`src/rtl/motion_indicator_gen2.sv`:
```
// -----------------------------------------------------------------------------
// motion_indicator_gen2
// Drives a seven-segment style motion indicator. A one-hot state machine walks
// the outer segments clockwise or anticlockwise (RIGHT/LEFT, 1x or 2x rate),
// blinks a single segment (FORWARD on a, REVERSE on d) or parks on g (STOP).
//
// Optional build feature (macro MOTION_IND_FAULT_BLINK_EN):
//   defined   : FAULT enters g and toggles g/blank on the fast tick
//   undefined : FAULT behaves like STOP but is still a distinct mode
//
// Ports
//   clk          in   1  system clock, rising edge
//   reset        in   1  synchronous active-high reset
//   motion_mode  in   3  requested mode (0 STOP .. 7 FAULT)
//   enable       in   1  1 = run, 0 = freeze state, mode and dividers
//   LED          out  5  digit code A=16 .. G=22, BLANK=23
//   seg_onehot   out  8  one-hot state, bit0=a .. bit6=g, bit7=blank
//   mode_change  out  1  one-cycle pulse after a new mode is accepted
// -----------------------------------------------------------------------------
module motion_indicator_gen2 #(
    parameter int CLK_HZ   = 100_000_000,
    parameter int SLOW_HZ  = 5,
    parameter int FAST_HZ  = 10,
    parameter int BLINK_HZ = 2,
    parameter int SIM      = 0
) (
    input  logic       clk,
    input  logic       reset,
    input  logic [2:0] motion_mode,
    input  logic       enable,
    output logic [4:0] LED,
    output logic [7:0] seg_onehot,
    output logic       mode_change
);

    localparam int DIV_SLOW  = (SIM != 0) ? 4 : CLK_HZ / SLOW_HZ;
    localparam int DIV_FAST  = (SIM != 0) ? 2 : CLK_HZ / FAST_HZ;
    localparam int DIV_BLINK = (SIM != 0) ? 8 : CLK_HZ / BLINK_HZ;

    localparam logic [31:0] SLOW_LAST  = 32'(DIV_SLOW - 1);
    localparam logic [31:0] FAST_LAST  = 32'(DIV_FAST - 1);
    localparam logic [31:0] BLINK_LAST = 32'(DIV_BLINK - 1);

    localparam logic [2:0] M_STOP  = 3'd0;
    localparam logic [2:0] M_R1    = 3'd1;
    localparam logic [2:0] M_R2    = 3'd2;
    localparam logic [2:0] M_L1    = 3'd3;
    localparam logic [2:0] M_L2    = 3'd4;
    localparam logic [2:0] M_FWD   = 3'd5;
    localparam logic [2:0] M_REV   = 3'd6;
    localparam logic [2:0] M_FAULT = 3'd7;

    typedef enum logic [7:0] {
        S_A     = 8'h01,
        S_B     = 8'h02,
        S_C     = 8'h04,
        S_D     = 8'h08,
        S_E     = 8'h10,
        S_F     = 8'h20,
        S_G     = 8'h40,
        S_BLANK = 8'h80
    } state_t;

    // State is kept as a raw vector so corrupted (non-one-hot) values are
    // representable and can be detected and recovered.
    logic [7:0]  state_q, state_d, state_next_s;
    logic [2:0]  mode_q, mode_d;
    logic        valid_q, valid_d;
    logic        mode_change_q, mode_change_d;
    logic [31:0] slow_cnt_q, slow_cnt_d;
    logic [31:0] fast_cnt_q, fast_cnt_d;
    logic [31:0] blink_cnt_q, blink_cnt_d;
    logic        slow_tick_s, fast_tick_s, blink_tick_s;
    logic        accept_s, legal_s;

    function automatic logic is_legal(input logic [7:0] s);
        logic ok;
        case (s)
            S_A, S_B, S_C, S_D, S_E, S_F, S_G, S_BLANK: ok = 1'b1;
            default:                                   ok = 1'b0;
        endcase
        return ok;
    endfunction

    function automatic logic [7:0] entry_state(input logic [2:0] m);
        logic [7:0] s;
        case (m)
            M_STOP:      s = S_G;
            M_R1, M_R2:  s = S_A;
            M_L1, M_L2:  s = S_F;
            M_FWD:       s = S_A;
            M_REV:       s = S_D;
            M_FAULT:     s = S_G;
            default:     s = S_BLANK;
        endcase
        return s;
    endfunction

    // Clockwise walk; anything off the ring restarts at a.
    function automatic logic [7:0] right_next(input logic [7:0] s);
        logic [7:0] n;
        case (s)
            S_A:     n = S_B;
            S_B:     n = S_C;
            S_C:     n = S_D;
            S_D:     n = S_E;
            S_E:     n = S_F;
            S_F:     n = S_A;
            default: n = S_A;
        endcase
        return n;
    endfunction

    // Anticlockwise walk; anything off the ring restarts at f.
    function automatic logic [7:0] left_next(input logic [7:0] s);
        logic [7:0] n;
        case (s)
            S_F:     n = S_E;
            S_E:     n = S_D;
            S_D:     n = S_C;
            S_C:     n = S_B;
            S_B:     n = S_A;
            S_A:     n = S_F;
            default: n = S_F;
        endcase
        return n;
    endfunction

    function automatic logic [7:0] toggle(input logic [7:0] s, input logic [7:0] lit);
        logic [7:0] n;
        if (s == lit) begin
            n = S_BLANK;
        end else begin
            n = lit;
        end
        return n;
    endfunction

    function automatic logic [7:0] run_step(input logic [2:0] m, input logic [7:0] s,
                                            input logic slow, input logic fast,
                                            input logic blink);
        logic [7:0] n;
        case (m)
            M_STOP:  n = S_G;
            M_R1:    n = slow  ? right_next(s) : s;
            M_R2:    n = fast  ? right_next(s) : s;
            M_L1:    n = slow  ? left_next(s)  : s;
            M_L2:    n = fast  ? left_next(s)  : s;
            M_FWD:   n = blink ? toggle(s, S_A) : s;
            M_REV:   n = blink ? toggle(s, S_D) : s;
`ifdef MOTION_IND_FAULT_BLINK_EN
            M_FAULT: n = fast  ? toggle(s, S_G) : s;
`else
            M_FAULT: n = S_G;
`endif
            default: n = S_BLANK;
        endcase
        return n;
    endfunction

    assign slow_tick_s  = enable && (slow_cnt_q  == SLOW_LAST);
    assign fast_tick_s  = enable && (fast_cnt_q  == FAST_LAST);
    assign blink_tick_s = enable && (blink_cnt_q == BLINK_LAST);
    assign accept_s     = enable && (!valid_q || (motion_mode != mode_q));
    assign legal_s      = is_legal(state_q);

    // Next-state for mode register, dividers and the state machine.
    always_comb begin
        slow_cnt_d    = slow_cnt_q;
        fast_cnt_d    = fast_cnt_q;
        blink_cnt_d   = blink_cnt_q;
        mode_d        = mode_q;
        valid_d       = valid_q;
        mode_change_d = 1'b0;
        state_next_s  = state_q;
        if (enable) begin
            if (accept_s) begin
                // Acceptance overrides any tick landing on the same edge.
                slow_cnt_d    = 32'd0;
                fast_cnt_d    = 32'd0;
                blink_cnt_d   = 32'd0;
                mode_d        = motion_mode;
                valid_d       = 1'b1;
                mode_change_d = 1'b1;
                state_next_s  = entry_state(motion_mode);
            end else begin
                slow_cnt_d   = slow_tick_s  ? 32'd0 : slow_cnt_q  + 32'd1;
                fast_cnt_d   = fast_tick_s  ? 32'd0 : fast_cnt_q  + 32'd1;
                blink_cnt_d  = blink_tick_s ? 32'd0 : blink_cnt_q + 32'd1;
                state_next_s = run_step(mode_q, state_q, slow_tick_s, fast_tick_s,
                                        blink_tick_s);
            end
        end else begin
            state_next_s = state_q;
        end
        if (legal_s) begin
            state_d = state_next_s;
        end else begin
            state_d = S_BLANK;
        end
    end

    // Register update with synchronous reset.
    always_ff @(posedge clk) begin
        if (reset) begin
            state_q       <= S_BLANK;
            mode_q        <= M_STOP;
            valid_q       <= 1'b0;
            mode_change_q <= 1'b0;
            slow_cnt_q    <= 32'd0;
            fast_cnt_q    <= 32'd0;
            blink_cnt_q   <= 32'd0;
        end else begin
            state_q       <= state_d;
            mode_q        <= mode_d;
            valid_q       <= valid_d;
            mode_change_q <= mode_change_d;
            slow_cnt_q    <= slow_cnt_d;
            fast_cnt_q    <= fast_cnt_d;
            blink_cnt_q   <= blink_cnt_d;
        end
    end

    // Digit code decoded from the state register alone.
    always_comb begin
        case (state_q)
            S_A:     LED = 5'd16;
            S_B:     LED = 5'd17;
            S_C:     LED = 5'd18;
            S_D:     LED = 5'd19;
            S_E:     LED = 5'd20;
            S_F:     LED = 5'd21;
            S_G:     LED = 5'd22;
            default: LED = 5'd23;
        endcase
    end

    assign seg_onehot  = state_q;
    assign mode_change = mode_change_q;

endmodule

```
`config.mk`:
```
export PLATFORM = asap7
export DESIGN_NAME = motion_indicator_gen2
export DESIGN_NICKNAME = d
export VERILOG_FILES = /design/src/rtl/motion_indicator_gen2.sv
export SDC_FILE = /design/constraint.sdc
export NUM_CORES = 1
export LEC_CHECK = 0
export ABC_AREA = 1
export CAP_MARGIN = 30
export CORE_ASPECT_RATIO = 0.8
export CORE_MARGIN = 1
export CORE_UTILIZATION = 29
export CORNER = TC
export CTS_BUF_LIST = BUFx16f_ASAP7_75t_R
export DETAILED_ROUTE_END_ITERATION = 8
export DONT_BUFFER_PORTS = 1
export GPL_TIMING_DRIVEN = 0
export SYNTH_ARGS = -nofsm -noshare
export SYNTH_HDL_FRONTEND = slang
export SYNTH_SLANG_ARGS = --single-unit
```
`constraint.sdc`:
```
# times in ps, capacitances in fF
create_clock -name clk -period 290 [get_ports clk]
set_input_delay 58 -clock clk [delete_from_list [all_inputs] [get_ports clk]]
set_output_delay 58 -clock clk [all_outputs]
set_load 10 [all_outputs]
```
# After elaboration in Yosys (flattened, before gate mapping)
# Memory sizes are Yosys's and may differ from the RTL's.
# Cells that the tools add are included.
# op_classes
eq_ne,25
n_bitwise,2
n_reduce_logical,13
muxes,21
add_sub_neg,3
# ops
op,n
32-bit 2-to-1 mux,6
32-bit by 1-bit adder with 32-bit output (second input constant),3
8-bit 2-to-1 mux,9
6-bit one-hot mux with 5 select lines,2
8-bit one-hot mux with 7 select lines,1
32-bit by 24-bit == test with 1-bit output (second input constant),1
32-bit by 25-bit == test with 1-bit output (second input constant),1
32-bit by 26-bit == test with 1-bit output (second input constant),1
3-bit one-hot mux with 7 select lines,1
3-bit != test (second input constant),6
3-bit == test (second input constant),4
8-bit by 1-bit == test with 1-bit output (second input constant),1
8-bit by 2-bit == test with 1-bit output (second input constant),1
8-bit by 3-bit == test with 1-bit output (second input constant),1
8-bit by 4-bit == test with 1-bit output (second input constant),1
8-bit by 5-bit == test with 1-bit output (second input constant),1
8-bit by 6-bit == test with 1-bit output (second input constant),1
8-bit by 7-bit == test with 1-bit output (second input constant),1
8-bit == test (second input constant),1
8-bit OR reduction,1
7-bit AND reduction,1
3-bit by 2-bit == test with 1-bit output (second input constant),2
2-bit OR reduction,3
1-bit logical AND,4
8 further kinds,10
# word_totals
output_inout_bits,14
register_bits,109
elab_cells,72
memories,1
romBits,32
input_bits,6
# memory_table
name,words,word_bits,rd,rd_ports_with_merged_regs,wr,line_no,text
(no name shown),8,4,1,0,0,87,case (m)

# Depth between registers and ports, before layout
# Gate-level depths: netlist of the first run.
# logic_depth
word_depth,5
depth_mapped,11

# Least setup slack after synthesis of the first run
# No wires, ideal clock.
# synth_path
kind,reg-to-output
start,reg state_q[2] (netlist: seg_onehot[2])
end,out LED[2]
arrival_time_ps,275.4
path_slack_ps,-43.4
required_time_ps,232.0
stages_incl_launch_ff,8
path_cell_list,DFFHQNx1 INVx1 NAND3x1 AOI21x1 NOR2x1 AND2x2 INVx1 NAND2x1
# synth_via
elab_chain_cells,2
# synth_rtl
element,line_no,text
start: declaration,66,"logic [7:0] state_q, state_d, state_next_s;"
start signal: assignment,214,state_q <= state_d;
"8-bit by 7-bit == test with 1-bit output, or another cell as far along",226,case (state_q)
3-bit one-hot mux with 7 select lines (*),226,
end: declaration,31,"output logic [4:0] LED,"
# Every way passes the cells marked *; elsewhere a longest branch is shown, timed or not.

# Worst setup path in the final report of the first run
# layout_path
start,reg state_q[2] (netlist: seg_onehot[2])
end,out LED[0]
# Same word-level chain as after synthesis.

==> results_dict.tcl, run 1 <==
set metrics [dict create \
    synth-main-ff-cell "DFFHQNx1" \
    hold_viol 0 \
    start_util_pct 29.60 \
    m3WireLength_um 827 \
    setup_viol 10 \
    highest_layer "M5" \
    htreeDepth 3 \
    outcome "complete, but fails checks" \
    synthDominantCellAreaShare_pct 31.20 \
    synth_cell_types 36 \
    track_usage_pct 5.654 \
    fill_cells 1642 \
    netlist_instances 885 \
    finalWirelength_um 1974 \
    switching_power_w 0.0003361 \
    path_buf_inv 1 \
    grt_max_degree 16 \
    yosys_warnings 1 \
    maxCapViolCount 0 \
    worstSetupPathType "reg2out" \
    drcViolationCount 0 \
    fin_nets 960 \
    power.total_w 0.001099 \
    synth_nets 891 \
    worst_slack_ps -68.09 \
    crit_path_max_incr_delay_ps 66 \
    vias 7250 \
    cp.required_ps 232 \
    cp-start-kind "flip-flop" \
    cts_inserted_buffers 9 \
    p_int_w 0.0007623 \
    slowest_stage "DFFHQNx1" \
    ant_nets 0 \
    synth_largest_area_cell "DFFHQNx1" \
    synth_most_common_cell "INVx1" \
    power_frac_comb_pct 21.5 \
    power_density_mw_per_mm2 9468 \
    first_pass_iters 4 \
    clockPowerShare_pct 35.1 \
    peakVddDrop_mv 5.849 \
    numClockSinks 109 \
    core_area_um2 344.2 \
    clock_latency_ps 51 \
    rsz0062_at_grt "true" \
    grt_overflow 0 \
    critical_path.most_common_cell "NOR2x1" \
    wl_per_cell_um 1.828 \
    ys_async_sr_fraction_pct 0 \
    syn_area_um2 101.9 \
    core.rowCount 61 \
    ys_top_cells_by_area "DFFHQNx1 31%, NOR2x1 10%, NAND2x1 9.6%" \
    cts.reportedPaths.clkPinSlew_ps 13 \
    root_buffer "BUFx16f" \
    port_buffers 0 \
    grt_pass1_vias 6347 \
    seqPwrFrac_pct 43.4 \
    grt_pass1_wl_um 3143 \
    critPathCaptureType "output port" \
    syn_area_per_cell_um2 0.1151 \
    cts_tree "done" \
    path_max_fanout 4 \
    timing.final.crit_share_pct 123.5 \
    critPathTopFamily "simple AND/OR/NAND/NOR gates" \
    place_congestion 0.5503 \
    n_antenna_cell 0 \
    fp.dieH_um 18.77 \
    worst_slew_pin_slew_ps 117.0 \
    die_w_um 22.96 \
    pre_cts_ws_ps -36.23 \
    io_pins 20 \
    leakage_nw 105.3 \
    ys_ff_latch 109 \
    slew_viol_final 0 \
    hold_class "in2reg" \
    area_growth_pct 13.88 \
    clock_skew_ps 4.070 \
    max_freq_mhz 2793 \
    die_area_um2 430.8 \
    slew-limit-headroom_pct 63.43 \
    route.m4.wl_um 147 \
    worstPathCellList "NAND2x1 > BUFx3 > OR3x1 > NOR2x1 > NOR2x1 > AND2x4 > AO21x2" \
    drt_iter0_drc 86 \
    ys_top_cells_by_count "133 x INVx1, 119 x NOR2x1, 112 x NAND2x1" \
    fin_crit_ps 358.1 \
    drt-m2-wl_um 967 \
    switching_share_pct 30.60 \
    dpl.hpwl_um 1457 \
    clockBufferDepth 2 \
    synth-seq-area-share_pct 31.20 \
    drive_gt1_share_pct 25.78 \
    routed_via_density 6.713 \
    violations "negative setup slack" \
    arrival_ps 300 \
]
-- metrics by stage --
step	hold WS [ps]	area [µm²]	setup TNS, ps	instances	util (%)
final	14.02	116.0	-275.5	1080	33.71
after CTS	11.32	113.0	-289.0	1053	32.84
after global placement	55.03	105.7	-809.4	1007	30.70
after detailed placement	55.18	105.7	-833.4	1007	30.70
after floorplan	52.71	102.1	-49.78	885	-
after global routing	11.99	116.0	-414.3	1080	33.71
-- state kept, by name, indices dropped and copies added, names as in the netlist --
signal,flops
fast_cnt_q,32
blink_cnt_q,32
slow_cnt_q,32
mode_change,1
mode_q,3
valid_q,1
seg_onehot,8
-- power by group through the flow --
| stage | Sequential, W | Combinational [W] | Clock, W |
|---|---|---|---|
| 5_1_grt | 0.000477 | 0.000247 | 0.000405 |
| 3_3_place_gp | 0.000489 | 0.000196 | 0 |
| 4_1_cts | 0.000478 | 0.000231 | 0.000392 |
| 2_1_floorplan | 0.000488 | 0.000179 | 0 |
| 6_report | 0.000477 | 0.000236 | 0.000385 |
| 3_5_place_dp | 0.000489 | 0.000196 | 0 |
-- path summary, 6_finish.rpt --
check / from / cells past startpoint / to / slack, ps
worst max-delay path: seg_onehot[2] / 7 / LED[0] / -68
worst min-delay path: motion_mode[0] / 1 / mode_q[0] / 14
worst max register to register: seg_onehot[2] / 11 / seg_onehot[1] / -16
worst min register to register: blink_cnt_q[6] / 1 / blink_cnt_q[6] / 58
-- layout make-up --
type	count	area [µm²]	share of cell area, %
Clock buffer	9	2.887	2.488
Tie cell	2	0.08748	0.07540
Sequential cell	109	31.80	27.41
Multi-Input combinational cell	616	64.08	55.23
Tap cell	122	3.558	3.066
Buffer	19	1.677	1.445
Clock inverter	6	0.3062	0.2639
Timing Repair Buffer	58	5.088	4.386
Inverter	139	6.546	5.642
-- per-layer routing --
layer,track usage [%],up-vias
M1,-,2994
M2,15.29,3999
M3,9.391,235
M4,2.109,22
M5,0.9927,0
M6,0,0
M7,0,-
-- worst register-to-register path: stages (launching register included) --
cell,delay [ps]
DFFHQNx1,66
NAND2x1,17
INVx1,13
NAND2x1,14
BUFx3,21
OR4x1,47
NAND3x2,25
BUFx3,21
OAI21x1,14
INVx3,26
OAI21x1,21
NOR2x2,11
-- repair_timing --
| action | 4_1_cts | 5_1_grt |
|---|---|---|
| endpoints found under the hold margin | 1 | 0 |
| setup buffers | 30 | 28 |
| gates resized for setup | 36 | 21 |
| hold buffers | 1 | 0 |
| pin swaps | 27 | 33 |
| setup endpoints to repair | 60 | 59 |
-- layout by cell type (no fill, tap or decap), types with 2 or more instances in the layout --
master    netlist  final
AOI211x1        8      8
BUFx16f         0      9
NAND3x1        20     17
BUFx6f          1      2
INVx4           0      2
XNOR2x2         2      2
AND5x1          5      5
AO21x1         18     17
INVx3           2      5
AND3x1         85     79
DFFHQNx1      109    108
BUFx3           3     60
NOR3x1         13     12
OR3x1          26     26
AND2x2         42     36
OA21x2         28     28
AOI22x1         2      2
AND3x2          0      6
OR4x1          12     12
XOR2x2         13     13
NAND2x2         2     12
AND4x1          9      7
NAND2x1       112    102
INVx2           4     19
BUFx2          15     12
NOR2x2          5      8
NOR2x1        119    116
INVx1         133    119
NAND3x2         1      4
OR2x2           7      7
BUFx4f          0      3
AND4x2          0      2
AND2x4          0      6
OA211x2         8      8
AOI21x1        33     33
OAI21x1        42     42
-- cells by family (layout without fill, tap and decap cells) --
logic type                after synthesis  in the layout  synth area share (%)
buffers and inverters                 158            231                 7.556
xor gates and xnor gates               16             16                 2.533
AOI/OAI and AO/OA                     141            141                 15.78
DFF                                   109            109                 31.20
and+or+nand+nor                       459            459                 42.84
other                                   2              2               0.08586
No activity file was read; power rests on OpenSTA's default activity.
==> run 2, diff against run 1 <==
- CORE_ASPECT_RATIO: 0.8 -> 0.6
==> results_dict.tcl, run 2 (synthesized netlist as in run 1, its figures left out) <==
set metrics [dict create \
    worstPathCellList "NAND2x1 > BUFx3 > OR3x1 > NOR2x2 > NOR2x2 > AND2x4 > AO21x2" \
    fin_nets 951 \
    n_antenna_cell 0 \
    area_growth_pct 13.44 \
    slew-limit-headroom_pct 64.15 \
    wl_per_cell_um 2.008 \
    slew_viol_final 0 \
    fill_cells 1591 \
    leakage_nw 104.5 \
    hold_viol 0 \
    critPathCaptureType "output port" \
    path_max_fanout 3 \
    grtUsagem2_pct 17.97 \
    fp.dieH_um 16.52 \
    top_regs "blink_cnt_q (32), fast_cnt_q (32), slow_cnt_q (32)" \
    placed_cell_area_um2 105.2 \
    timing.final.crit_share_pct 123.1 \
    crit_path_max_incr_delay_ps 67 \
    seqPwrFrac_pct 41.6 \
    port_buffers 0 \
    die_area_um2 432.8 \
    arrival_ps 299 \
    cp.required_ps 232 \
    root_buffer "BUFx16f" \
    drive_gt1_share_pct 25.92 \
    grt_pass1_vias 6199 \
    hold_class "in2reg" \
    io_pins 20 \
    switching_share_pct 31.26 \
    fin_area_um2 115.6 \
    power.total_w 0.001141 \
    power_frac_comb_pct 20.8 \
    cts_tree "done" \
    worst_slew_pin_slew_ps 114.7 \
    cp-start-kind "flip-flop" \
    peakVddDrop_mv 3.802 \
    routed_via_density 6.934 \
    grt_pass1_wl_um 3225 \
    critical_path.most_common_cell "NOR2x2" \
    max_freq_mhz 2801 \
    dp_cells 991 \
    worstSetupPathType "reg2out" \
    switching_power_w 0.0003567 \
    numClockSinks 109 \
    ant_nets 0 \
    first_pass_iters 2 \
    start_util_pct 29.50 \
    slowest_stage "DFFHQNx1" \
    grt_overflow 0 \
    clock_latency_ps 53 \
    critPathTopFamily "simple AND/OR/NAND/NOR gates" \
    fin_crit_ps 357.1 \
    rsz0062_at_grt "true" \
    gr-usage-m4_pct 1.819 \
    setup_viol 12 \
    worst_slack_ps -67.08 \
    drt_iter0_drc 164 \
    vias 7315 \
    htreeDepth 3 \
    track_usage_pct 5.986 \
    grt_util_m3_pct 8.754 \
    grt-busiest-layer "M2" \
    final-seq-area_um2 31.80 \
    place_congestion 0.5425 \
    clockBufferDepth 2 \
    timing.hold.ws_ps 14.14 \
    cts_inserted_buffers 9 \
    core_area_um2 345.4 \
    outcome "complete, but fails checks" \
    multi_input_area_um2 64.39 \
    drcViolationCount 0 \
    final_common_cell "INVx1" \
    core.rowCount 53 \
    path_buf_inv 1 \
    power_density_mw_per_mm2 9874 \
    clock_skew_ps 6.637 \
    p_int_w 0.0007843 \
    grt_max_degree 18 \
    violations "negative setup slack" \
    die_w_um 26.20 \
    clockPowerShare_pct 37.6 \
    dpl.hpwl_um 1609 \
    cts.reportedPaths.clkPinSlew_ps 16 \
    fin_cells 1055 \
    finalWirelength_um 2118 \
    layout_common_cells "118 x INVx1, 111 x NOR2x1, 108 x DFFHQNx1" \
    maxCapViolCount 0 \
]
run 2: per-stage QoR:
step	TNS, ps	setup WS [ps]	utilization [%]
6_report	-272.7	-67.08	33.46
5_1_grt	-471.8	-81.19	33.46
4_1_cts	-267.8	-75.58	32.63
3_5_place_dp	-1163	-36.33	30.45
3_3_place_gp	-1223	-37.36	30.45
2_1_floorplan	-49.78	-16.01	-
run 2: timing repair:
action | in CTS | in global routing
hold endpoints to repair | 1 | 0
endpoints found under the setup margin | 71 | 57
pin swaps | 29 | 14
cloned | 0 | 0
hold buffers | 1 | 0
gates resized for setup | 33 | 25
setup buffers | 29 | 19
run 2: routing by layer:
metal / routed length (µm) / vias up
M5: 25 / 0
M7: 0 / -
M4: 173 / 21
M2: 1134 / 4017
M3: 784 / 301
M6: 0 / 0
M1: - / 2976
run 2: worst paths after layout:
kind,startpoint,to,slack [ps],cells after the start
hold reg to reg,blink_cnt_q[6],blink_cnt_q[6],59,1
hold / removal,motion_mode[0],mode_q[0],14,1
setup / recovery,seg_onehot[3],LED[0],-67,7
setup reg to reg,seg_onehot[3],seg_onehot[1],-17,11
run 2: final cells by class:
class | count | share of cell area [%]
repair buffers | 49 | 3.848
well taps | 106 | 2.674
inverters | 139 | 5.626
multi-input cells | 616 | 55.71
tie cells | 2 | 0.07569
clock buffers | 10 | 2.775
flip-flops and latches | 109 | 27.51
clock inverters | 5 | 0.3658
plain buffers | 19 | 1.413
run 2: worst register-to-register path: cells and delay by family, from the launching register on:
| family | cells | stage delay [ps] |
|---|---|---|
| compound gates | 2 | 39 |
| buf+inv | 3 | 73 |
| flops | 1 | 67 |
| simple gates | 6 | 112 |
run 2: power by group through the flow:
stage	clock, W	combinational [W]	sequential (W)
2_1_floorplan	0	0.000179	0.000488
3_3_place_gp	0	0.000198	0.000489
3_5_place_dp	0	0.000198	0.000489
4_1_cts	0.000435	0.000228	0.000476
5_1_grt	0.000447	0.000247	0.000476
6_report	0.000429	0.000237	0.000475
==> run 3, diff against run 2 <==
- BUFFER_PORTS_ARGS: default -> -buffer_cell BUFx2_ASAP7_75t_R
- DONT_BUFFER_PORTS: 1 -> default
==> results_dict.tcl, run 3 (synthesized netlist as in run 1, its figures left out) <==
set metrics [dict create \
    timing.critical_path.to "LED[0]" \
    place_congestion 0.5415 \
    grt_max_degree 20 \
    drt_iter0_drc 131 \
    max_freq_mhz 2909 \
    clockBufferDepth 2 \
    first_pass_iters 5 \
    htreeDepth 3 \
    clock_latency_ps 53 \
    hold_class "in2reg" \
    fin_crit_ps 343.7 \
    reg2reg_depth 12 \
    io_pins 20 \
    timing.final.crit_share_pct 118.5 \
    core_area_um2 345.4 \
    violations "negative setup slack" \
    die_w_um 26.20 \
    wl_per_cell_um 1.951 \
    leakage_nw 110.1 \
    top_regs "blink_cnt_q (32), fast_cnt_q (32), slow_cnt_q (32)" \
    hold_buffers 0 \
    n_antenna_cell 0 \
    worstPathCellList "NAND2x1 > BUFx3 > OR3x1 > NOR2x2 > NOR2x2 > AND2x4 > AO21x2 > BUFx6f" \
    slew-limit-headroom_pct 73.98 \
    rsz0062_at_grt "true" \
    power_density_mw_per_mm2 9985 \
    clock_skew_ps 7.366 \
    cp-start-kind "flip-flop" \
    track_usage_pct 6.008 \
    dpl.hpwl_um 1585 \
    path_buf_inv 2 \
    cts_tree "done" \
    ant_nets 0 \
    peakVddDrop_mv 4.146 \
    power.total_w 0.001188 \
    worstReg2RegEnd "seg_onehot[1]" \
    fp.dieH_um 16.52 \
    hold_viol 0 \
    port_buffers 17 \
    fin_nets 976 \
    pre_cts_ws_ps -56.94 \
    cp.required_ps 232 \
    setup_viol 15 \
    worst_slew_pin_slew_ps 83.26 \
    routed_via_density 6.928 \
    final.setup.tns_ps -242.8 \
    worst_slack_ps -53.71 \
    slew_viol_final 0 \
    grt_pass1_wl_um 3256 \
    final-seq-area_um2 31.80 \
    start_util_pct 29.50 \
    critical_path.most_common_cell "NOR2x2" \
    final_common_cell "INVx1" \
    crit_path_max_incr_delay_ps 58 \
    core.rowCount 53 \
    drcViolationCount 0 \
    layout_common_cells "118 x INVx1, 113 x NOR2x1, 108 x DFFHQNx1" \
    worstSetupPathType "reg2out" \
    outcome "complete, but fails checks" \
    cts_inserted_buffers 9 \
    finalWirelength_um 2109 \
    fill_cells 1609 \
    critPathCaptureType "output port" \
    numClockSinks 109 \
    worst-path-stages 8 \
    slowest_stage "DFFHQNx1" \
    critPathTopFamily "simple AND/OR/NAND/NOR gates" \
    multi_input_area_um2 64.28 \
    grt_overflow 0 \
    die_area_um2 432.8 \
    maxCapViolCount 0 \
    root_buffer "BUFx16f" \
    area_growth_pct 16.73 \
    vias 7489 \
    r2r_slack_ps -16 \
    grt_pass1_vias 6398 \
    arrival_ps 286 \
    cp-startpoint "seg_onehot[3]" \
    drive_gt1_share_pct 27.49 \
    cts.reportedPaths.clkPinSlew_ps 14 \
    path_max_fanout 2 \
    reg2reg_from "seg_onehot[3]" \
]
[run 3: changes by cell type in the layout (fill, tap and decap cells not counted), moves of 3 or more]
cell          change
BUFx3             +6
CKINVDCx5p33      +3
BUFx6f            +8
BUFx2            +11
[run 3: metrics by stage]
step	hold slack [ps]	util, %	area [µm²]	std cells
floorplan	52.71	-	102.1	885
global placement	58.51	30.81	106.4	1008
detailed placement	57.77	30.81	106.4	1008
CTS	26.49	33.49	115.7	1058
global route	30.41	34.43	118.9	1081
finish	30.59	34.43	118.9	1081
[run 3: routing by layer]
| layer | routed length (µm) | part of all wire, % | global-route usage [%] | vias up |
|---|---|---|---|---|
| M7 | 0 | 0 | 0 | - |
| M6 | 0 | 0 | 0 | 0 |
| M2 | 1110 | 53 | 17.97 | 4096 |
| M1 | - | - | - | 3026 |
| M4 | 187 | 8.9 | 1.810 | 18 |
| M5 | 20 | 0.95 | 0.9325 | 0 |
| M3 | 790 | 37 | 8.882 | 349 |
[run 3: cell type report]
cell class	count	area share, %
clock buffers	10	2.697
plain buffers	19	1.618
inverters	139	5.492
well taps	106	2.599
tie cells	2	0.07356
clock inverters	6	1.018
multi-input cells	616	54.05
repair buffers	74	5.713
flip-flops and latches	109	26.74
[run 3: worst min path at each step]
stage	from	to	cells past startpoint
2_1_floorplan	reset	slow_cnt_q[18]	1
3_3_place_gp	blink_cnt_q[6]	blink_cnt_q[6]	1
3_5_place_dp	blink_cnt_q[6]	blink_cnt_q[6]	1
4_1_cts	reset	slow_cnt_q[18]	2
5_1_grt	reset	slow_cnt_q[18]	2
6_report	reset	slow_cnt_q[18]	2
[run 3: report_power, final]
part	switching [W]	internal [W]
Sequential	0.00000818	0.000465
Combinational	0.000173	0.0000970
Clock	0.000194	0.000249
[run 3: worst reg2reg max path: stages, from the launching register on]
cell and delay (ps):
DFFHQNx1 58, NAND2x1 15, BUFx3 21, OR3x1 38, NOR2x2 17, NOR2x2 16
BUFx6f 20, BUFx6f 18, NAND2x2 11, OAI21x1 17, INVx3 28, OAI21x1 22
NOR2x2 11
[run 3: repair_timing]
item                       in CTS  in global routing
setup endpoints to repair      70                 57
setup buffers                  34                 23
pin swaps                      30                 32
hold endpoints to repair        0                  0
resized for setup              49                 29
